This design was run with a modified .lib file in place of the original IHP SG13G2 PDK's. Gate delays, capacitances and power were changed (see the excerpt below), so these are not the results of the original IHP SG13G2. The PDK's .lef, .gds and wire RC files are unchanged.

File: src/rtl/id_ex_skid_reg_pkg.sv
// Shared RV32I decode/execute types for the ID/EX boundary register.
package id_ex_skid_reg_pkg;

  typedef logic [31:0] rv32i_word;

  typedef struct packed {
    logic [3:0] alu_op;
    logic       alu_src;
    logic       mem_read;
    logic       mem_write;
    logic       reg_write;
    logic       branch;
    logic       jump;
  } rv32i_control_word;

  typedef struct packed {
    rv32i_control_word ctrl;
    rv32i_word         immediate;
    logic [4:0]        rs1;
    logic [4:0]        rs2;
    logic [4:0]        rd;
    rv32i_word         pc;
    rv32i_word         instr_data;
  } rv32i_instr_word;

  // Encoding doubles as the number of held entries.
  typedef enum logic [1:0] {
    EMPTY = 2'd0,
    ONE   = 2'd1,
    TWO   = 2'd2
  } skid_state_t;

endpackage

File: src/rtl/id_ex_skid_reg.sv
// Decode-to-execute boundary: two-entry skid buffer carrying the packed
// instruction word, with the head entry also exposed field by field.
//
// state | meaning
// EMPTY | nothing held, out_valid low, main zeroed
// ONE   | head word in main
// TWO   | head in main, next word parked in skid (SKID_EN=1 only)
module id_ex_skid_reg
  import id_ex_skid_reg_pkg::*;
#(
  parameter bit SKID_EN = 1'b1
) (
  input  logic              clk,
  input  logic              rst,
  input  logic              in_valid,
  output logic              in_ready,
  input  rv32i_instr_word   in_word,
  input  logic              flush,
  output logic              out_valid,
  input  logic              out_ready,
  output rv32i_instr_word   out_word,
  output rv32i_control_word out_ctrl,
  output logic [31:0]       out_immediate,
  output logic [4:0]        out_rs1,
  output logic [4:0]        out_rs2,
  output logic [4:0]        out_rd,
  output logic [31:0]       out_pc,
  output logic [31:0]       out_instr_data,
  output logic [1:0]        occupancy
);

  skid_state_t     state;
  rv32i_instr_word main_q;
  rv32i_instr_word skid_q;
  logic            ready_q;
  logic            in_fire;
  logic            out_fire;

  // ready_q holds in_ready low during reset and for the remainder of the
  // cycle in which reset is released.
  assign in_ready  = ready_q & (SKID_EN ? (state != TWO) : (!out_valid | out_ready));
  assign out_valid = (state != EMPTY);
  assign in_fire   = in_valid & in_ready;
  assign out_fire  = out_valid & out_ready;
  assign occupancy = state;

  always_ff @(posedge clk or posedge rst) begin
    if (rst) begin
      state   <= EMPTY;
      main_q  <= '0;
      skid_q  <= '0;
      ready_q <= 1'b0;
    end else begin
      ready_q <= 1'b1;
      if (flush) begin
        state  <= EMPTY;
        main_q <= '0;
        skid_q <= '0;
      end else begin
        case (state)
          EMPTY: begin
            if (in_fire) begin
              main_q <= in_word;
              state  <= ONE;
            end
          end
          ONE: begin
            if (in_fire && out_fire) begin
              main_q <= in_word;
            end else if (in_fire && SKID_EN) begin
              skid_q <= in_word;
              state  <= TWO;
            end else if (out_fire) begin
              main_q <= '0;
              state  <= EMPTY;
            end
          end
          TWO: begin
            if (out_fire) begin
              main_q <= skid_q;
              skid_q <= '0;
              state  <= ONE;
            end
          end
          default: begin
            state  <= EMPTY;
            main_q <= '0;
            skid_q <= '0;
          end
        endcase
      end
    end
  end

  // main is zeroed whenever the stage empties, so fields read 0 when invalid.
  assign out_word       = main_q;
  assign out_ctrl       = main_q.ctrl;
  assign out_immediate  = main_q.immediate;
  assign out_rs1        = main_q.rs1;
  assign out_rs2        = main_q.rs2;
  assign out_rd         = main_q.rd;
  assign out_pc         = main_q.pc;
  assign out_instr_data = main_q.instr_data;

endmodule
File: config.mk
export PLATFORM = ihp-sg13g2
export DESIGN_NAME = id_ex_skid_reg
export DESIGN_NICKNAME = d
export VERILOG_FILES = /design/src/rtl/id_ex_skid_reg_pkg.sv /design/src/rtl/id_ex_skid_reg.sv
export SDC_FILE = /design/constraint.sdc
export NUM_CORES = 1
export LEC_CHECK = 0
export ABC_AREA = 0
export BUFFER_PORTS_ARGS = -buffer_cell sg13g2_buf_4
export CORE_MARGIN = 20
export CORE_UTILIZATION = 25
export CTS_CLUSTER_DIAMETER = 80
export DETAILED_ROUTE_END_ITERATION = 12
export LIB_FILES = /design/modified/sg13g2_stdcell_typ_1p20V_25C.lib
export PLACE_DENSITY = 0.44
export SYNTH_ARGS = -nofsm -noshare
export SYNTH_HDL_FRONTEND = slang
export SYNTH_SLANG_ARGS = --single-unit
export TNS_END_PERCENT = 100
File: constraint.sdc
create_clock -name clk -period 17 [get_ports clk]
set_input_delay 2.55 -clock clk [delete_from_list [all_inputs] [get_ports clk]]
set_output_delay 2.55 -clock clk [all_outputs]
set_load 0.005 [all_outputs]
File: ihp-sg13g2_excerpts/config.mk
# Excerpt of ihp-sg13g2/config.mk
# A value set with ?= is a default, which the design's own settings replace.
export DONT_USE_CELLS += \
sg13g2_lgcp_1 \
sg13g2_sighold \
sg13g2_slgcp_1 \
sg13g2_dfrbp_2
export IO_PLACER_V ?= Metal2
export IO_PLACER_H ?= Metal3
export CORE_MARGIN ?= 17.5
export PLACE_DENSITY ?= 0.65
export MIN_ROUTING_LAYER    ?= Metal2
export MAX_ROUTING_LAYER    ?= Metal5
File: ihp-sg13g2_excerpts/tech.lef
# Excerpt of ihp-sg13g2/lef/sg13g2_tech.lef
LAYER Metal1
  TYPE ROUTING ;
  DIRECTION HORIZONTAL ;
  PITCH 0.42 ;
  WIDTH 0.16 ;
END Metal1
LAYER Metal2
  TYPE ROUTING ;
  DIRECTION VERTICAL ;
  PITCH 0.48 ;
  WIDTH 0.20 ;
END Metal2
LAYER Metal3
  TYPE ROUTING ;
  DIRECTION HORIZONTAL ;
  PITCH 0.42 ;
  WIDTH 0.20 ;
END Metal3
LAYER Metal4
  TYPE ROUTING ;
  DIRECTION VERTICAL ;
  PITCH 0.48 ;
  WIDTH 0.20 ;
END Metal4
LAYER Metal5
  TYPE ROUTING ;
  DIRECTION HORIZONTAL ;
  PITCH 0.42 ;
  WIDTH 0.20 ;
END Metal5
# Excerpt of ihp-sg13g2/lef/sg13g2_stdcell.lef
SITE CoreSite
  CLASS CORE ;
  SIZE 0.48 BY 3.78 ;
END CoreSite
File: ihp-sg13g2_excerpts/setRC.tcl
# Excerpt of ihp-sg13g2/setRC.tcl
# kohm/um and pF/um, for estimates until the routed wires are extracted.
set_layer_rc -layer Metal2 -resistance 2.53519E-03 -capacitance 1.69121E-04
set_layer_rc -layer Metal3 -resistance 1.54329E-03 -capacitance 1.82832E-04
set_layer_rc -layer Metal4 -resistance 6.31424E-04 -capacitance 1.66454E-04
set_layer_rc -layer Metal5 -resistance 6.84051E-04 -capacitance 8.57431E-05
set_wire_rc -signal -resistance 2.07259E-03 -capacitance 1.73072E-04
set_wire_rc -clock -resistance 2.48603E-03 -capacitance 1.44812E-04
File: ihp-sg13g2_excerpts/modified/cells.lib
/* modified .lib (not the original values) */
/* Excerpt of the modified library that the flow read. Cells: for some kinds of gate, the type with
   the most instances after synthesis of the first run. It also covers part of the worst setup path
   after synthesis of the first run. Delay tables are given for some arcs of that path, cut to the
   rows and columns near its slews and loads. Of an arc's conditions, only those that set its delay
   on the path are kept. Further tables are examples, with their first few index points only.
   Everything else is left out. */
/* /design/modified/sg13g2_stdcell_typ_1p20V_25C.lib (modified) */
library (sg13g2_stdcell_typ_1p20V_25C) {
  delay_model : table_lookup;
  capacitive_load_unit (1,pf);
  leakage_power_unit : "1pW";
  time_unit : "1ns";
  voltage_unit : "1V";
  nom_voltage : 1.2;
  power_lut_template (POWER_7x7ds1) {
    variable_1 : input_transition_time;
    variable_2 : total_output_net_capacitance;
  }
  lu_table_template (TIMING_DELAY_7x7ds1) {
    variable_1 : input_net_transition;
    variable_2 : total_output_net_capacitance;
  }
  power_lut_template (passive_POWER_7x1ds1) {
    variable_1 : input_transition_time;
  }
  cell (sg13g2_a21o_1) {
    area : 12.7008;
    cell_leakage_power : 58.5695;
    pin (X) {
      direction : "output";
      function : "((A1*A2)+B1)";
      timing () {
        related_pin : "A2";
        timing_sense : positive_unate;
        timing_type : combinational;
        when : "!B1";
        cell_rise (TIMING_DELAY_7x7ds1) {
          index_1 ("0.0186, 0.0966");
          index_2 ("0.001, 0.0234");
          values ( \
            "0.074528, 0.136645", \
            "0.103762, 0.166251" \
          );
        }
      }
    }
    pin (A1) {
      direction : "input";
      capacitance : 0.00312522;
      rise_capacitance : 0.00311648;
      fall_capacitance : 0.00313397;
    }
    pin (A2) {
      direction : "input";
      capacitance : 0.00322844;
      rise_capacitance : 0.0032791;
      fall_capacitance : 0.00317777;
    }
    pin (B1) {
      direction : "input";
      capacitance : 0.00302637;
      rise_capacitance : 0.00310035;
      fall_capacitance : 0.00295241;
    }
  }
  cell (sg13g2_and2_1) {
    area : 9.072;
    cell_leakage_power : 60.5484;
    pin (X) {
      direction : "output";
      function : "(A*B)";
      timing () {
        related_pin : "A";
        timing_sense : positive_unate;
        timing_type : combinational;
        cell_rise (TIMING_DELAY_7x7ds1) {
          index_1 ("0.0186, 0.0966, 0.174");
          index_2 ("0.001, 0.0234");
          values ( \
            "0.0404415, 0.0824", \
            "0.0600772, 0.102629", \
            "0.0729627, 0.116019" \
          );
        }
      }
    }
    pin (A) {
      direction : "input";
      capacitance : 0.0020849;
      rise_capacitance : 0.00208638;
      fall_capacitance : 0.00208341;
    }
    pin (B) {
      direction : "input";
      capacitance : 0.00207962;
      rise_capacitance : 0.00212339;
      fall_capacitance : 0.00203585;
    }
  }
  cell (sg13g2_buf_1) {
    area : 7.2576;
    cell_leakage_power : 54.0553;
    pin (X) {
      direction : "output";
      function : "A";
    }
    pin (A) {
      direction : "input";
      capacitance : 0.002535;
      rise_capacitance : 0.00256786;
      fall_capacitance : 0.00250214;
    }
  }
  cell (sg13g2_buf_8) {
    area : 23.5872;
    pin (X) {
      direction : "output";
      function : "A";
      timing () {
        related_pin : "A";
        timing_sense : positive_unate;
        timing_type : combinational;
        cell_rise (TIMING_DELAY_7x7ds1) {
          index_1 ("0.0186, 0.0966, 0.174, 0.3294");
          index_2 ("0.001, 0.1872, 0.312");
          values ( \
            "0.0435789, 0.100395, 0.134611", \
            "0.0730692, 0.130802, 0.164902", \
            "0.0922553, 0.15152, 0.185546", \
            "0.119998, 0.182744, 0.216495" \
          );
        }
      }
    }
    pin (A) {
      direction : "input";
      capacitance : 0.00959367;
      rise_capacitance : 0.00975391;
      fall_capacitance : 0.00943345;
    }
  }
  cell (sg13g2_dfrbpq_1) {
    area : 48.9888;
    cell_leakage_power : 285.889;
    pin (Q) {
      direction : "output";
      function : "IQ";
      timing () {
        related_pin : "CLK";
        timing_sense : non_unate;
        timing_type : rising_edge;
        cell_rise (TIMING_DELAY_7x7ds1) {
          index_1 ("0.0186, 0.0966, 0.174");
          index_2 ("0.001, 0.0234, 0.039");
          values ( \
            "0.101603, 0.144011, 0.172167", \
            "0.126024, 0.168806, 0.197037", \
            "0.142709, 0.185413, 0.213636" \
          );
        }
      }
    }
    pin (CLK) {
      direction : "input";
      capacitance : 0.00340671;
      rise_capacitance : 0.0036523;
      fall_capacitance : 0.00312018;
      internal_power () {
        rise_power (passive_POWER_7x1ds1) {
          index_1 ("0.0186, 0.0966");
          values ( \
            "0.0104945, 0.0101275" \
          );
        }
      }
    }
    pin (D) {
      direction : "input";
      capacitance : 0.00174613;
      rise_capacitance : 0.00173372;
      fall_capacitance : 0.00175856;
    }
    pin (RESET_B) {
      direction : "input";
      capacitance : 0.00625659;
      rise_capacitance : 0.00626881;
      fall_capacitance : 0.00624641;
    }
    ff (IQ,IQN) {
      clear : "RESET_B'";
      clocked_on : "CLK";
      next_state : "D";
    }
  }
  cell (sg13g2_inv_1) {
    area : 5.4432;
    cell_leakage_power : 48.5125;
    pin (Y) {
      direction : "output";
      function : "!(A)";
      timing () {
        related_pin : "A";
        timing_sense : negative_unate;
        timing_type : combinational;
        cell_rise (TIMING_DELAY_7x7ds1) {
          index_1 ("0.0186, 0.0966");
          index_2 ("0.001, 0.0234");
          values ( \
            "0.0220042, 0.0908397", \
            "0.0426217, 0.136296" \
          );
        }
      }
    }
    pin (A) {
      direction : "input";
      capacitance : 0.00240866;
      rise_capacitance : 0.00245213;
      fall_capacitance : 0.0023652;
    }
  }
  cell (sg13g2_mux2_1) {
    area : 18.144;
    cell_leakage_power : 96.0722;
    pin (X) {
      direction : "output";
      function : "(!S*A0)+(S*A1)";
      timing () {
        related_pin : "A1";
        timing_sense : positive_unate;
        timing_type : combinational;
        cell_rise (TIMING_DELAY_7x7ds1) {
          index_1 ("0.0186, 0.0966");
          index_2 ("0.001, 0.0234");
          values ( \
            "0.0466056, 0.0927247", \
            "0.0673344, 0.114484" \
          );
        }
      }
      internal_power () {
        related_pin : "S";
        rise_power (POWER_7x7ds1) {
          index_1 ("0.0186, 0.0966");
          index_2 ("0.001, 0.0234");
          values ( \
            "0.00771525, 0.00803876", \
            "0.00763762, 0.00794472" \
          );
        }
      }
    }
    pin (A0) {
      direction : "input";
      capacitance : 0.00228005;
      rise_capacitance : 0.00231487;
      fall_capacitance : 0.00224523;
    }
    pin (A1) {
      direction : "input";
      capacitance : 0.00236538;
      rise_capacitance : 0.00240006;
      fall_capacitance : 0.0023307;
    }
    pin (S) {
      direction : "input";
      capacitance : 0.00414125;
      rise_capacitance : 0.0041792;
      fall_capacitance : 0.0041033;
    }
  }
  cell (sg13g2_nand2_1) {
    area : 7.2576;
    cell_leakage_power : 53.6221;
    pin (Y) {
      direction : "output";
      function : "!(A*B)";
      internal_power () {
        related_pin : "B";
        rise_power (POWER_7x7ds1) {
          index_1 ("0.0186, 0.0966, 0.174");
          index_2 ("0.001, 0.0234, 0.039");
          values ( \
            "0.0012468, 0.0013411, 0.00132532", \
            "0.00114929, 0.00125409, 0.00125741", \
            "0.00122365, 0.00121467, 0.00123839" \
          );
        }
      }
    }
    pin (A) {
      direction : "input";
      capacitance : 0.00317452;
      rise_capacitance : 0.0032204;
      fall_capacitance : 0.00312864;
    }
    pin (B) {
      direction : "input";
      capacitance : 0.00327593;
      rise_capacitance : 0.00340563;
      fall_capacitance : 0.00314622;
    }
  }
  cell (sg13g2_nand3b_1) {
    area : 12.7008;
    pin (Y) {
      direction : "output";
      function : "!(!A_N*B*C)";
      timing () {
        related_pin : "C";
        timing_sense : negative_unate;
        timing_type : combinational;
        cell_fall (TIMING_DELAY_7x7ds1) {
          index_1 ("0.0186, 0.0966, 0.174");
          index_2 ("0.001, 0.0234");
          values ( \
            "0.0542112, 0.17668", \
            "0.0766995, 0.204256", \
            "0.091737, 0.227725" \
          );
        }
      }
    }
    pin (A_N) {
      direction : "input";
      capacitance : 0.00244482;
      rise_capacitance : 0.00247777;
      fall_capacitance : 0.00241185;
    }
    pin (B) {
      direction : "input";
      capacitance : 0.0032704;
      rise_capacitance : 0.00338667;
      fall_capacitance : 0.00315412;
    }
    pin (C) {
      direction : "input";
      capacitance : 0.00328882;
      rise_capacitance : 0.00342227;
      fall_capacitance : 0.00315538;
    }
  }
  cell (sg13g2_nor2b_1) {
    area : 9.072;
    cell_leakage_power : 79.4574;
    pin (Y) {
      direction : "output";
      function : "!(A+!B_N)";
    }
    pin (A) {
      direction : "input";
      capacitance : 0.00239725;
      rise_capacitance : 0.00245785;
      fall_capacitance : 0.00233666;
    }
    pin (B_N) {
      direction : "input";
      capacitance : 0.00185806;
      rise_capacitance : 0.00188283;
      fall_capacitance : 0.00183331;
    }
  }
  cell (sg13g2_nor3_2) {
    area : 16.3296;
    pin (Y) {
      direction : "output";
      function : "!(A+B+C)";
      timing () {
        related_pin : "C";
        timing_sense : negative_unate;
        timing_type : combinational;
        cell_rise (TIMING_DELAY_7x7ds1) {
          index_1 ("0.0966, 0.174, 0.3294");
          index_2 ("0.001, 0.0468");
          values ( \
            "0.0799565, 0.325265", \
            "0.0963598, 0.360465", \
            "0.118896, 0.428729" \
          );
        }
      }
    }
    pin (A) {
      direction : "input";
      capacitance : 0.00472295;
      rise_capacitance : 0.00466901;
      fall_capacitance : 0.00477689;
    }
    pin (B) {
      direction : "input";
      capacitance : 0.00471648;
      rise_capacitance : 0.00471512;
      fall_capacitance : 0.00471782;
    }
    pin (C) {
      direction : "input";
      capacitance : 0.00456892;
      rise_capacitance : 0.00470938;
      fall_capacitance : 0.00442844;
    }
  }
  cell (sg13g2_o21ai_1) {
    area : 9.072;
    cell_leakage_power : 51.9224;
    pin (Y) {
      direction : "output";
      function : "!((A1+A2)*B1)";
      timing () {
        related_pin : "A1";
        timing_sense : negative_unate;
        timing_type : combinational;
        cell_rise (TIMING_DELAY_7x7ds1) {
          index_1 ("0.0186, 0.0966, 0.174");
          index_2 ("0.001, 0.0234, 0.039");
          values ( \
            "0.0461206, 0.154303, 0.228379", \
            "0.0657903, 0.176662, 0.250934", \
            "0.07858, 0.195798, 0.270341" \
          );
        }
      }
    }
    pin (A1) {
      direction : "input";
      capacitance : 0.00276467;
      rise_capacitance : 0.00284063;
      fall_capacitance : 0.00268871;
    }
    pin (A2) {
      direction : "input";
      capacitance : 0.00273929;
      rise_capacitance : 0.00289258;
      fall_capacitance : 0.002586;
    }
    pin (B1) {
      direction : "input";
      capacitance : 0.0026319;
      rise_capacitance : 0.00270569;
      fall_capacitance : 0.0025581;
    }
  }
  cell (sg13g2_or2_1) {
    area : 9.072;
    cell_leakage_power : 68.937;
    pin (X) {
      direction : "output";
      function : "(A+B)";
      timing () {
        related_pin : "A";
        timing_sense : positive_unate;
        timing_type : combinational;
        cell_rise (TIMING_DELAY_7x7ds1) {
          index_1 ("0.0186, 0.0966, 0.174");
          index_2 ("0.001, 0.0234");
          values ( \
            "0.0603124, 0.130905", \
            "0.100078, 0.17123", \
            "0.125722, 0.197804" \
          );
        }
      }
    }
    pin (A) {
      direction : "input";
      capacitance : 0.00259219;
      rise_capacitance : 0.00258227;
      fall_capacitance : 0.0026021;
    }
    pin (B) {
      direction : "input";
      capacitance : 0.00241198;
      rise_capacitance : 0.00246641;
      fall_capacitance : 0.00235753;
    }
  }
  cell (sg13g2_tiehi) {
    area : 7.2576;
    cell_leakage_power : 25.5491;
    pin (L_HI) {
      direction : "output";
      function : "1";
    }
  }
  cell (sg13g2_xor2_1) {
    area : 14.5152;
    cell_leakage_power : 136.765;
    pin (X) {
      direction : "output";
      function : "(A^B)";
      timing () {
        related_pin : "A";
        timing_sense : non_unate;
        timing_type : combinational;
        cell_rise (TIMING_DELAY_7x7ds1) {
          index_1 ("0.0186, 0.0966");
          index_2 ("0.001, 0.0234, 0.039");
          values ( \
            "0.0698842, 0.226894, 0.334429", \
            "0.103934, 0.266283, 0.374168" \
          );
        }
      }
    }
    pin (A) {
      direction : "input";
      capacitance : 0.00545801;
      rise_capacitance : 0.00552297;
      fall_capacitance : 0.00539304;
    }
    pin (B) {
      direction : "input";
      capacitance : 0.00487883;
      rise_capacitance : 0.00495593;
      fall_capacitance : 0.00480173;
    }
  }
}
# results with the modified .lib
== After elaboration in Yosys (flattened, before gate mapping) ==
Index checks and enable logic that the tools add are counted.
W data, S select, Z words.
Operators by class
  add/sub/neg operators: 0
  $mul: 0
  div/mod/pow operators: 0
  magnitude comparators: 0
  equality and inequality tests: 11
  shift-type cells: 0
  mux-type cells: 17
  bitwise gates (word level): 3
  reductions and logical operators: 6
Operators by type and width (count)
  $mux W121: 8
  $pmux W121 S3: 2
  $mux W2: 6
  $ne A3 B3 Y1 const B: 4
  $ne A4 B4 Y1 const B: 3
  $reduce_and A4 Y1: 3
  $pmux W2 S3: 1
  $ne A2 B2 Y1 const B: 2
  $and A1 B1 Y1: 3
  $eq A2 B1 Y1 const B: 1
  $eq A2 B2 Y1 const B: 1
  $logic_not A2 Y1: 1
  $reduce_bool A2 Y1: 1
  $logic_and A1 B1 Y1: 1
Word-level totals
  flip-flop bits (word level): 245
  bits in latches: 0
  memory bits (writable): 0
  bits in read-only memories: 0
  bits of input ports: 126
  output and inout port bits: 246
  logic and storage cells: 65
  memories: 0

== Depth between registers and ports, before layout ==
Gate-level depths: netlist of the first run.
  depth after elaboration: 7
  gate-level depth with buffers: 8
  depth with buffers taken out: 4

== Worst setup path before layout of the first run ==
Ideal clock, no wire load.
  path type: input -> register
  start point: input in_valid
  end point: register main_q, in the netlist out_ctrl[6]
  setup time: 0.075 ns
  arrival: 3.162 ns
  required time: 16.925 ns
  slack: 13.763 ns
  stages on the path: 7
  path buffers: 3
  cells stage by stage: nand3b_1 nor3_2 buf_8 buf_16 buf_16 a21o_1 mux2_1
Between the ends
  longest elaborated chain between the ends: 5
  elaborated cells on any way between the ends: 9
  classes of those cells: 3 x eq/ne; 3 x mux; 1 x bitwise; 2 x reduce/logical
Ends and longest elaborated chain
  from (decl): RTL line id_ex_skid_reg.sv:15  | input logic in_valid,
  $and A1 B1 Y1 (*): RTL line id_ex_skid_reg.sv:43  | assign in_fire = in_valid & in_ready;
  $logic_and A1 B1 Y1: RTL line id_ex_skid_reg.sv:68  | if (in_fire && out_fire) begin
  $mux W121: RTL line id_ex_skid_reg.sv:68
  $pmux W121 S3: RTL line id_ex_skid_reg.sv:60  | case (state)
  $mux W121: RTL line id_ex_skid_reg.sv:55  | if (flush) begin
  to (signal assigned): RTL line id_ex_skid_reg.sv:63  | main_q <= in_word;
  to (signal assigned): RTL line id_ex_skid_reg.sv:69  | main_q <= in_word;
  to (signal assigned): RTL line id_ex_skid_reg.sv:80  | main_q <= skid_q;
  to (decl): RTL line id_ex_skid_reg.sv:33  | rv32i_instr_word main_q;
Every way passes the cells marked *; elsewhere a longest branch is shown, timed or not.
A chain may end at the register's enable or synchronous reset.

== Worst setup path after layout of the first run ==
  start point: input flush
  end point: register main_q, in the netlist out_instr_data[15]
Between the ends
  longest elaborated chain between the ends: 2
  elaborated cells on any way between the ends: 6
  classes of those cells: 4 x eq/ne; 1 x mux; 1 x reduce/logical
Ends and longest elaborated chain
  from (decl): RTL line id_ex_skid_reg.sv:18  | input logic flush,
  $ne A4 B4 Y1 (no line) or $ne A3 B3 Y1 (tied branches)
  $reduce_and A4 Y1 (no line)
Several ways; a longest one is shown, not always the timed one.

== Use of the excerpt's cells after synthesis of the first run ==
Cells by type
  dfrbpq_1: count 245, area of all instances 12002.3 um2
  nand2_1: count 236, area of all instances 1712.8 um2
  buf_1: count 156, area of all instances 1132.2 um2
  inv_1: count 131, area of all instances 713.1 um2
  o21ai_1: count 129, area of all instances 1170.3 um2
  a21o_1: count 108, area of all instances 1371.7 um2
  mux2_1: count 107, area of all instances 1941.4 um2
  buf_8: count 11, area of all instances 259.5 um2
  nor2b_1: count 8, area of all instances 72.6 um2
  nor3_2: count 4, area of all instances 65.3 um2
  and2_1: count 4, area of all instances 36.3 um2
  or2_1: count 3, area of all instances 27.2 um2
  nand3b_1: count 2, area of all instances 25.4 um2
  xor2_1: count 1, area of all instances 14.5 um2
  tiehi: count 1, area of all instances 7.3 um2
  other types (10): count 295, area of all instances 2895.2 um2
  total: count 1441, area of all instances 23446.9 um2

== Slew, load and delay along the worst setup path after synthesis of the first run ==
Ideal clock, no wire load.
Start of the path
  path type: input -> register
  arrival at the input port: 2.5500 ns
Arc by arc
  nand3b_1: timing arc C->Y, edges rise->fall, slew at the input 0.0000 ns, fanout 4, output load 0.0146 pF, cell delay 0.1223 ns
  nor3_2: timing arc C->Y, edges fall->rise, slew at the input 0.1308 ns, fanout 1, output load 0.0098 pF, cell delay 0.1357 ns
  buf_8: timing arc A->X, edges rise->rise, slew at the input 0.1290 ns, fanout 8, output load 0.0877 pF, cell delay 0.1083 ns
  buf_16: timing arc A->X, edges rise->rise, slew at the input 0.0466 ns, fanout 10, output load 0.0812 pF, cell delay 0.0667 ns
  buf_16: timing arc A->X, edges rise->rise, slew at the input 0.0274 ns, fanout 10, output load 0.0328 pF, cell delay 0.0519 ns
  a21o_1: timing arc A2->X, edges rise->rise, slew at the input 0.0176 ns, fanout 1, output load 0.0024 pF, cell delay 0.0780 ns
  mux2_1: timing arc A1->X, edges rise->rise, slew at the input 0.0230 ns, fanout 1, output load 0.0017 pF, cell delay 0.0493 ns
End of the path
  arrival: 3.1622 ns
  required time: 16.9254 ns
  slack: 13.7633 ns

# results with the modified .lib
==> impl_results.md, run 1 <==
- Status: finished, final reports clean
- Number of standard cells in the final layout excluding fillers: 1,824
- Area share of the largest cell type after synthesis: between 50% and 60%
- Initial core utilization: between 20% and 30%
- Global-route wire length before repair: about 90,000 um
- Post-synth net total: approximately 1,600
- Number of global-route vias before repair: 11,300
- Max-cap check violation count: 0
- Total half-perimeter wirelength after legalization and detailed placement: just under 50,000 um
- Sequential share of the synthesized area: 51.2%
- Fraction of the mapped netlist area in compound gates: between 10% and 20%
- Leakage: roughly 1.8 uW
- Top area cells in the synthesized netlist: sg13g2_dfrbpq_1 51%, sg13g2_mux2_1 8.3%, sg13g2_nand2_1 7.3%
- Cell count after synthesis: ~1,400
- Area of the placeable core: 0.0925 sq mm
- Synth top cells by count: 245 x sg13g2_dfrbpq_1, 236 x sg13g2_nand2_1, 156 x sg13g2_buf_1, 131 x sg13g2_inv_1, 129 x sg13g2_o21ai_1
- Most frequently used flop master after synthesis: sg13g2_dfrbpq_1
- Final critical-path required period: 3890 ps
- Critical path arrival: about 4000 ps
- Die Width: between 300 and 400 um
- Reg2reg path depth: 9
- Average cell area after synthesis: ~16 sq um
- Number of different library cells in the post-synthesis netlist: 25
- DRC violations left: 0
- Hold Violations, Final: 0
- Most area-hungry cell type in the Yosys netlist: sg13g2_dfrbpq_1
- Pin count of the biggest net entering global routing: 9
- Area enclosed by the die boundary: approximately 0.12 sq mm
- Synthesized-area fraction occupied by and/or/nand/nor cells: between 10% and 20%
- Fillcell total: 5,993
- Die height: 346 um
- Total CTS buffers: 44
- Slew Limit Fails: 0
- Buffers from clock root to sink, at most: 3
- Cts repair resizes: 0
- I/O Pins: 372
- Count of nets left with antenna violations after detail routing: 0
- Max-slew headroom at the worst pin: between 70% and 80%
- Global route overflow: 0
- Routability cong.: 0.586
- Post-layout nets: between 1,500 and 2,000
- CP max FO: 8
- Total power after layout: ~1500 uW
- Clock latency at the later pin of the worst-skew pair: roughly 210 ps
- Parity-gate share of the synthesized area counting xor and xnor cells: less than 1%
- Post-CTS repair timing setup buffer count: 0
- Fraction of final layout cells with drive strength greater than 1: 24.1%
- Unrepaired setup endpoints after global routing: no
- Overall track demand over capacity in global routing: approximately 6.4%
- Hold Buf Count CTS: 0
- Required time reported for the critical path endpoint: 17,130 ps
- Post-synth design cell area: about 0.023 sq mm
- Max-fanout violation count: 0
- Startpoint of the worst hold path: skid_q[99]
- Final cycle utilization of the critical path: 22.9%
- CTS clock-pin slew for the worst setup and hold paths: 20 ps
- Finish-stage setup viols: 0
- Sum of negative setup slack: 0 ps
- TritonCTS Sinks: 245
- Number of cells on the worst hold path: 2
- # Taps: 0
- Worst reg2reg startpoint: occupancy[1]
- Starting DRC count in detailed routing: around 230
- Quantity of I/O buffers inserted on ports: approximately 370
- Most common cell in the netlist: sg13g2_dfrbpq_1
- Area Overhead vs Synth: 29.9%
- R2R setup slack: 15,210 ps
- Via count: 10,100
- Dominant combinational cell family by area after synthesis: compound AO/OA/AOI/OAI gates
- Initial antenna violation count: 0
- Deepest level of the CTS H-tree: 3
- Hold worst-path end: skid_q[99]
- Warning count from the yosys run: 1
- Final setup skew: 4.38 ps
- Routed via count divided by cell count: between 5 and 6
- Final wirelength: just under 60,000 um
- Min-delay worst type: flop to flop
- Number of antenna repair diodes: 0
- Ratio of total power to cell area: between 40 and 50 mW/mm^2
- Wirelength per Cell: approximately 32 um
- TritonCTS clock tree: done
- R2r endpoint: out_instr_data[15]
- Worst voltage drop across the vdd grid: about 0.64 mV
- Row cnt: 80
- Fmax achieved: roughly 260 MHz
- Placed cell count: 1,761
- Detailed-router iteration count before antenna repair: 4
- Worst setup path category: input port to flop
- Critical Path End Type: flop
- Mux contribution to synthesized area: between 8 and 9%
- Worst-margin pin slew: around 590 ps
- Type of element launching the critical path: input port
- Flops & latches, synth: approximately 250
- Clock tree root buffer cell: sg13g2_buf_16
[per-layer routing]
layer	up-vias	wire (um)	global-route usage (%)
Metal1	5510	-	-
Metal4	0	163	0
Metal3	31	28500	11.3
Metal2	4570	30300	14.5
Metal5	-	0	0
[final cells by class]
| type | instances | area [sq um] | share of cell area (%) |
|---|---|---|---|
| repair buffers | 536 | 6580 | 21.6 |
| clock inverters | 7 | 90.7 | 0.298 |
| clock buffers | 56 | 2350 | 7.72 |
| multi-input cells | 847 | 8690 | 28.6 |
| flip-flops and latches | 245 | 12000 | 39.4 |
| inverters | 132 | 720 | 2.37 |
| tie cells | 1 | 7.26 | 0.0238 |
[worst max path at each step]
stage / startpoint / slack, ps / endpoint / cells after the start
5_1_grt: in_valid / 12940 / out_immediate[21] / 9
6_report: flush / 13110 / out_instr_data[15] / 10
3_5_place_dp: in_valid / 12780 / out_immediate[21] / 9
2_1_floorplan: rst / 9190 / occupancy[0] / 1
3_3_place_gp: flush / 12840 / out_instr_data[20] / 10
4_1_cts: in_valid / 13040 / out_immediate[21] / 9
[kinds of logic (layout without fill, tap and decap cells)]
group / Yosys count / after routing
compound gates: 361 / 361
xor+xnor: 1 / 1
buf+inv: 348 / 731
flops: 245 / 245
mux: 107 / 107
other cells: 1 / 1
simple gates: 378 / 378
[metrics by stage]
step	area [sq um]	hold slack [ps]	setup slack, ps	utilization, %
after floorplan	23400	188	9190	-
after global placement	28000	195	12840	30.3
after detailed placement	28000	196	12780	30.3
after CTS	30400	200	13040	32.9
after global routing	30400	207	12940	32.9
final	30400	197	13110	32.9
[layout by cell type (no fill, tap or decap)]
master	synthesis	layout
sg13g2_a21o_1	108	108
sg13g2_a21oi_1	108	108
sg13g2_a21oi_2	1	1
sg13g2_a22oi_1	15	15
sg13g2_and2_1	4	4
sg13g2_and4_1	1	1
sg13g2_buf_1	156	165
sg13g2_buf_16	4	50
sg13g2_buf_2	37	4
sg13g2_buf_4	8	371
sg13g2_buf_8	11	2
sg13g2_dfrbpq_1	245	245
sg13g2_inv_1	131	131
sg13g2_inv_2	1	1
sg13g2_inv_4	0	5
sg13g2_inv_8	0	2
sg13g2_mux2_1	107	107
sg13g2_nand2_1	236	236
sg13g2_nand2b_1	117	117
sg13g2_nand3b_1	2	2
sg13g2_nor2_1	3	3
sg13g2_nor2b_1	8	8
sg13g2_nor3_2	4	4
sg13g2_o21ai_1	129	129
sg13g2_or2_1	3	3
sg13g2_tiehi	1	1
sg13g2_xor2_1	1	1
[worst max-delay path: stages]
cell and delay, ps:
sg13g2_buf_4 60, sg13g2_buf_1 110, sg13g2_nor2_1 100, sg13g2_a21oi_2 200, sg13g2_buf_1 220, sg13g2_buf_1 170, sg13g2_buf_1 170, sg13g2_buf_1 150
sg13g2_buf_1 170, sg13g2_mux2_1 120
[sequential cells by signal, summed over array words and instances (netlist names)]
signal and count:
skid_q 121, out_rd 5, out_pc 32, out_instr_data 32, out_immediate 32, out_rs1 5, out_rs2 5, ready_q 1
occupancy 2, out_ctrl 10
[where the power goes]
part | internal, uW | total [uW] | switching [uW]
Sequential | 787 | 809 | 21.9
Clock | 290 | 521 | 229
Combinational | 81.8 | 154 | 72.3
(Power assumes the default switching activity.)
==> inputs of run 2 (changes only) <==
- PLACE_DENSITY: 0.44 -> 0.46
- clock period: 17 -> 3.28 ns (I/O delays scaled with it)
# results with the modified .lib
==> run 2 against run 1 <==
Against the previous run:
- sequential share of layout area is 0.11 points lower
- via count is 2.1% higher
- combinational power grew to 5.2 times the previous value
- clock skew is 1.6 ps higher
- critical path depth is 2 lower
- die area stayed put
- clock power grew to 5.2 times the previous value
- first-iteration DRC count is 47% higher
- largest cell class unchanged
- highest routed layer unchanged
==> impl_results.md, run 2 (synthesis gave the netlist of run 1 again) <==
- Status: finished, final reports clean (unchanged)
- Commonest non-fill, non-tap cell in the layout: sg13g2_buf_4 (unchanged)
- CTS clock-pin slew for the worst setup and hold paths: 20 ps (about the same)
- Count of nets left with antenna violations after detail routing: 0 (unchanged)
- Die Width: 346 um (unchanged)
- Placed instance area: 0.0281 sq mm (was 0.0280 sq mm)
- Number of antenna repair diodes: 0 (unchanged)
- Required time reported for the critical path endpoint: 3420 ps (was 17,130 ps)
- Row cnt: 80 (unchanged)
- Pin count of the biggest net entering global routing: 9 (unchanged)
- Total CTS buffers: 44 (unchanged)
- Worst reg2reg startpoint: occupancy[1] (unchanged)
- Area of the placeable core: 0.0925 sq mm (unchanged)
- Clock tree root buffer cell: sg13g2_buf_16 (unchanged)
- Overall track demand over capacity in global routing: 6.29% (was 6.37%)
- Hold worst-path end: skid_q[30] (was skid_q[99])
- Wirelength per Cell: 31.8 um (was 32.3 um)
- Min-delay worst type: flop to flop (unchanged)
- Final critical-path required period: 1600 ps
- Leakage: 1.83 uW (about the same)
- # Taps: 0 (unchanged)
- Worst-margin pin slew: 543 ps (was 588 ps)
- Initial core utilization: 25.4% (unchanged)
- Buffers from clock root to sink, at most: 3 (unchanged)
- Final setup skew: 6.02 ps (was 4.38 ps)
- Most frequent cells in the layout: 372 x sg13g2_buf_4, 245 x sg13g2_dfrbpq_1, 236 x sg13g2_nand2_1, 167 x sg13g2_buf_1, 130 x sg13g2_inv_1 (was 371 x sg13g2_buf_4, 245 x sg13g2_dfrbpq_1, 236 x sg13g2_nand2_1, 165 x sg13g2_buf_1, 131 x sg13g2_inv_1)
- Length of routed Metal3 wiring: 28,700 um (was 28,500 um)
- Ratio of total power to cell area: 252 mW/mm^2 (was 48.8 mW/mm^2)
- Type of element launching the critical path: input port (unchanged)
- Max-cap check violation count: 0 (unchanged)
- Via count: 10,300 (was 10,100)
- Global route overflow: 0 (unchanged)
- Routed via count divided by cell count: 5.64 (was 5.54)
- Initial antenna violation count: 0 (unchanged)
- Die height: 346 um (unchanged)
- Detailed-router iteration count before antenna repair: 4 (unchanged)
- Max-slew headroom at the worst pin: 78.3% (was 76.5%)
- Critical Path End Type: flop (unchanged)
- TritonCTS clock tree: done (unchanged)
- Worst setup path category: input port to flop (unchanged)
- Final cycle utilization of the critical path: between 40% and 50%
- Top sig layer: Metal4 (unchanged)
- Fraction of final layout cells with drive strength greater than 1: 24.3% (was 24.1%)
- Max-fanout violation count: 0 (unchanged)
- Fmax achieved: approximately 620 MHz
- Global-route wire length before repair: 86,600 um (was 87,600 um)
- Slew Limit Fails: 0 (unchanged)
- Cts repair resizes: 0 (unchanged)
- Hold Buf Count CTS: 0 (unchanged)
- Routability cong.: 0.584 (was 0.586)
- Clock latency at the later pin of the worst-skew pair: 210 ps (about the same)
- TritonCTS Sinks: 245 (unchanged)
- R2r endpoint: skid_q[104] (was out_instr_data[15])
- Post-CTS repair timing setup buffer count: 0 (unchanged)
- Critical path arrival: 1740 ps (was 4020 ps)
- Final wirelength: 58,200 um (was 58,900 um)
- Finish-stage setup viols: 0 (unchanged)
- Post-layout nets: 1,940 (was 1,933)
- Register ranked first by flip-flop count: skid_q (unchanged)
- Reg2reg path depth: 8 (was 9)
- I/O Pins: 372 (unchanged)
- Total half-perimeter wirelength after legalization and detailed placement: 47,600 um (was 48,100 um)
- Area enclosed by the die boundary: 0.120 sq mm (unchanged)
- Quantity of I/O buffers inserted on ports: 371 (unchanged)
- Metal2 wire length: 29,200 um (was 30,300 um)
- Starting DRC count in detailed routing: 343 (was 234)
- Metal4 wirelength from detailed routing: 323 um (was 163 um)
- Unrepaired setup endpoints after global routing: no (unchanged)
- Launch point of the critical path: in_valid (was flush)
- CP max FO: 8 (unchanged)
- Number of cells on the worst hold path: 2 (unchanged)
- Area Overhead vs Synth: 30.2% (was 29.9%)
- Deepest level of the CTS H-tree: 3 (unchanged)
- Finished Cell Area: 0.0305 sq mm (was 0.0304 sq mm)
- Worst voltage drop across the vdd grid: 13.4 mV (was 0.644 mV)
- DRC violations left: 0 (unchanged)
- R2R setup slack: 1700 ps (was 15,210 ps)
- Sum of negative setup slack: 0 ps (unchanged)
- Flip-flop count of the largest register after layout: 121 (unchanged)
- Hold Violations, Final: 0 (unchanged)
- Number of global-route vias before repair: 11,400 (was 11,300)
- Startpoint of the worst hold path: skid_q[30] (was skid_q[99])
run 2: changes by cell type in the layout (fill, tap and decap cells not counted), sizes merged:
cell / delta
inv: -2
buf: +8
run 2: final cells by class:
class / instances / area [sq um]
timing repair buffer: 543 / 6650
clock inverter: 5 / 61.7
sequential: 245 / 12000
multi-input combinational: 847 / 8690
clock buffer: 57 / 2400
fill: 5976 / 61900
tie: 1 / 7.26
inverter: 132 / 722
run 2: metrics by stage:
stage	util, %	instances	power (uW)	setup WS (ps)	hold slack (ps)
finish	33.0	1830	7700	1680	198
global route	33.0	1830	7980	1430	207
CTS	33.0	1830	7770	1580	201
detailed placement	30.4	1768	5040	1370	196
global placement	30.4	1768	5040	1440	196
floorplan	-	1441	4590	71.4	188
run 2: how the worst max path moves through the flow:
| stage | to | cells past startpoint |
|---|---|---|
| floorplan | occupancy[0] | 1 |
| global placement | skid_q[73] | 7 |
| detailed placement | skid_q[104] | 8 |
| CTS | skid_q[74] | 7 |
| global route | skid_q[74] | 7 |
| finish | skid_q[104] | 8 |
run 2: per-layer routing:
layer	vias to the layer above	global-route usage [%]
Metal5	-	0
Metal4	0	0
Metal3	57	11.3
Metal2	4739	14.0
Metal1	5523	-
run 2: critical path, stage by stage:
cell	delay (ps)
sg13g2_buf_4	60
sg13g2_nand3b_1	150
sg13g2_nor3_2	460
sg13g2_buf_1	190
sg13g2_buf_1	130
sg13g2_buf_1	150
sg13g2_nand2_1	80
sg13g2_nand2_1	40
run 2: power by group:
group          internal, uW  total (uW)  switching [uW]
Clock                  1530        2710            1180
Sequential             4080        4200             117
Combinational           425         797             372
Total                  6030        7700            1670
==> inputs of run 3 (changes only) <==
- ABC_AREA: 0 -> 1
- PLACE_DENSITY: 0.46 -> 0.44
- clock period: 3.28 -> 1.66 ns (I/O delays scaled with it)
# results with the modified .lib
==> run 3 against run 2 <==
Against the previous run:
- utilization rose by 0.30 points
- sequential power is 130% higher
- count of clock-buffer cells in the layout grew 4
- critical endpoint is now out_rs2[1]
- largest cell class unchanged
- highest routed layer unchanged
- clock skew down 1.4 ps
- clock power increased by 100%
==> impl_results.md, run 3 <==
- Sum of negative setup slack: 0 ps (unchanged)
- Starting DRC count in detailed routing: 300 (was 343)
- Sequential share of the synthesized area: 51.1% (was 51.2%)
- TritonCTS clock tree: done (unchanged)
- Critical Path End Type: flop (unchanged)
- Pin count of the biggest net entering global routing: 9 (unchanged)
- Status: finished, final reports clean (unchanged)
- Die Width: 347 um (was 346 um)
- Internal cell power: 14,000 uW (was 6030 uW)
- Wirelength per Cell: 31.9 um (was 31.8 um)
- Cells along the critical path: o21ai_1 > o21ai_1 > buf_1 > buf_1 > buf_1 > buf_1 > and3_1 > a21oi_1 (was buf_4 > nand3b_1 > nor3_2 > buf_1 > buf_1 > buf_1 > nand2_1 > nand2_1)
- Largest stage delay on the critical path: 200 ps (was 460 ps)
- Max-slew headroom at the worst pin: 87.5% (was 78.3%)
- Most frequent cells in the layout: 373 x sg13g2_buf_4, 357 x sg13g2_nand2_1, 245 x sg13g2_dfrbpq_1, 186 x sg13g2_buf_1, 168 x sg13g2_o21ai_1 (was 372 x sg13g2_buf_4, 245 x sg13g2_dfrbpq_1, 236 x sg13g2_nand2_1, 167 x sg13g2_buf_1, 130 x sg13g2_inv_1)
- Cell count after synthesis: 1,611 (was 1,441)
- Unrepaired setup endpoints after global routing: no (unchanged)
- Logic gate share of total power: 20.7% (was 10.3%)
- Area Overhead vs Synth: 31.3% (was 30.2%)
- Worst-margin pin slew: 314 ps (was 543 ps)
- Top area cells in the synthesized netlist: sg13g2_dfrbpq_1 51%, sg13g2_nand2_1 11%, sg13g2_o21ai_1 6.5% (was sg13g2_dfrbpq_1 51%, sg13g2_mux2_1 8.3%, sg13g2_nand2_1 7.3%)
- Max-fanout violation count: 0 (unchanged)
- Register ranked first by flip-flop count: skid_q (unchanged)
- Count of nets left with antenna violations after detail routing: 0 (unchanged)
- Fmax achieved: ~830 MHz
- Area enclosed by the die boundary: 0.120 sq mm (about the same)
- Sw Pwr: 5190 uW (was 1670 uW)
- Required time reported for the critical path endpoint: 1790 ps (was 3420 ps)
- Area of the placeable core: 0.0926 sq mm (was 0.0925 sq mm)
- Buffers from clock root to sink, at most: 3 (unchanged)
- Final wirelength: 64,500 um (was 58,200 um)
- Worst voltage drop across the vdd grid: 11.4 mV (was 13.4 mV)
- Most common cell in the netlist: sg13g2_nand2_1 (was sg13g2_dfrbpq_1)
- Quantity of I/O buffers inserted on ports: 371 (unchanged)
- Global route overflow: 0 (unchanged)
- Flops & latches, synth: 245 (unchanged)
- Max-cap check violation count: 0 (unchanged)
- Average cell area after synthesis: 14.6 sq um (was 16.3 sq um)
- I/O Pins: 372 (unchanged)
- Deepest level of the CTS H-tree: 3 (unchanged)
- Detailed-router iteration count before antenna repair: 4 (unchanged)
- Post-layout nets: 2,130 (was 1,940)
- Worst slack at placement: 226 ps (was 1370 ps)
- Leakage: 1.82 uW (was 1.83 uW)
- Number of antenna repair diodes: 0 (unchanged)
- Routability cong.: 0.598 (was 0.584)
- # Taps: 0 (unchanged)
- Fraction of final layout cells with drive strength greater than 1: 23.4% (was 24.3%)
- Final critical-path required period: roughly 1200 ps
- Finish-stage setup viols: 0 (unchanged)
- Cts repair resizes: 0 (unchanged)
- Via count: 11,000 (was 10,300)
- Global-route wire length before repair: 95,700 um (was 86,600 um)
- Type of element launching the critical path: flop (was input port)
- DRC violations left: 0 (unchanged)
- Initial core utilization: 25.4% (about the same)
- Final cycle utilization of the critical path: 72.3%
- Commonest non-fill, non-tap cell in the layout: sg13g2_buf_4 (unchanged)
- Synth top cells by count: 357 x sg13g2_nand2_1, 245 x sg13g2_dfrbpq_1, 168 x sg13g2_o21ai_1, 154 x sg13g2_buf_1, 142 x sg13g2_inv_1 (was 245 x sg13g2_dfrbpq_1, 236 x sg13g2_nand2_1, 156 x sg13g2_buf_1, 131 x sg13g2_inv_1, 129 x sg13g2_o21ai_1)
- Overall track demand over capacity in global routing: 6.99% (was 6.29%)
- Flip-flop count of the largest register after layout: 121 (unchanged)
- Row cnt: 80 (unchanged)
- Hold Buf Count CTS: 0 (unchanged)
- Final Worst Setup Slack: 460 ps (was 1680 ps)
- Clock tree root buffer cell: sg13g2_buf_16 (unchanged)
- Worst setup path category: flop to flop (was input port to flop)
- Post-synth design cell area: 0.0235 sq mm (was 0.0234 sq mm)
- Dominant cell type by count on the critical path: sg13g2_buf_1 (unchanged)
- Area share of the largest cell type after synthesis: 51.1% (was 51.2%)
- Total half-perimeter wirelength after legalization and detailed placement: 51,800 um (was 47,600 um)
- Most area-hungry cell type in the Yosys netlist: sg13g2_dfrbpq_1 (unchanged)
- Number of different library cells in the post-synthesis netlist: 20 (was 25)
- Total CTS buffers: 45 (was 44)
- Sw Ratio: 27.0% (was 21.7%)
- Die height: 347 um (was 346 um)
- Number of global-route vias before repair: 12,300 (was 11,400)
- Min-delay worst type: input port to flop (was flop to flop)
- Post-CTS repair timing setup buffer count: 0 (unchanged)
- Ratio of total power to cell area: 623 mW/mm^2 (was 252 mW/mm^2)
- Initial antenna violation count: 0 (unchanged)
- Seq pwr share: 50.6% (was 54.5%)
- Final setup skew: 4.58 ps (was 6.02 ps)
- Most frequently used flop master after synthesis: sg13g2_dfrbpq_1 (unchanged)
- Routed via count divided by cell count: 5.44 (was 5.64)
- CTS clock-pin slew for the worst setup and hold paths: 20 ps (about the same)
- Clock latency at the later pin of the worst-skew pair: 210 ps (about the same)
- Warning count from the yosys run: 1 (unchanged)
- Relative contribution of the clock network to total power: 28.7% (was 35.2%)
- Slew Limit Fails: 0 (unchanged)
- Cell type of the slowest stage on the worst timing path: sg13g2_buf_1 (was sg13g2_nor3_2)
- Hold Violations, Final: 0 (unchanged)
- Critical path arrival: 1330 ps (was 1740 ps)
- TritonCTS Sinks: 245 (unchanged)
- CP max FO: 8 (unchanged)
- Post-synth net total: 1,737 (was 1,567)
-- run 3: area by class of cell --
class	count	area (sq um)
Inverter	148	847
Fill cell	6157	61800
Multi-Input combinational cell	984	8460
Clock buffer	61	2480
Clock inverter	3	47.2
Sequential cell	245	12000
Tie cell	1	7.26
Timing Repair Buffer	579	7020
-- run 3: through the flow --
stage / hold WS, ps / util [%] / cell area (sq um) / cells / power [uW]
global route: 98.4 / 33.3 / 30900 / 2021 / 20200
global placement: 177 / 30.6 / 28300 / 1957 / 13900
floorplan: 171 / - / 23500 / 1611 / 11400
CTS: 101 / 33.3 / 30900 / 2021 / 19500
detailed placement: 179 / 30.6 / 28300 / 1957 / 13900
finish: 160 / 33.3 / 30900 / 2021 / 19200
-- run 3: cells by family after synthesis --
family | after synthesis | synth area share [%]
buffers and inverters | 381 | 12.9
and+or+nand+nor | 708 | 25.3
AOI/OAI and AO/OA | 276 | 10.7
DFF | 245 | 51.1
other | 1 | 0.0309
-- run 3: final timing paths --
path                       depth (start not counted)           endpoint    startpoint  slack [ps]
setup / recovery                                   8         out_rs2[1]  occupancy[0]         460
hold / removal                                     3         skid_q[47]   in_word[47]         160
setup reg to reg                                   8         out_rs2[1]  occupancy[0]         460
hold reg to reg                                    2         skid_q[58]    skid_q[58]         180
max in group asynchronous                          5         out_rs2[2]           rst         940
min in group asynchronous                          2  out_instr_data[2]           rst         210
-- run 3: power groups by stage --
stage / combinational, uW / clock [uW] / sequential [uW]
after CTS: 4100 / 5590 / 9770
final: 3970 / 5510 / 9730
after detailed placement: 4070 / 0 / 9800
after global routing: 4480 / 5830 / 9870
after floorplan: 1960 / 0 / 9450
after global placement: 4090 / 0 / 9780
-- run 3: critical path, delay by kind of cell, from the launching register on --
kind                   cells  cell delay, ps
AO/OA/AOI/OAI              3             250
buffers and inverters      4             620
flip-flops                 1             170
AND/OR/NAND/NOR            1              80
-- run 3: metal layers --
layer | global-route usage (%) | wire (um) | vias to the layer above
Metal1 | - | - | 5948
Metal4 | 0 | 364 | 0
Metal3 | 12.3 | 31100 | 59
Metal2 | 15.9 | 33000 | 4985
Metal5 | 0 | 0 | -
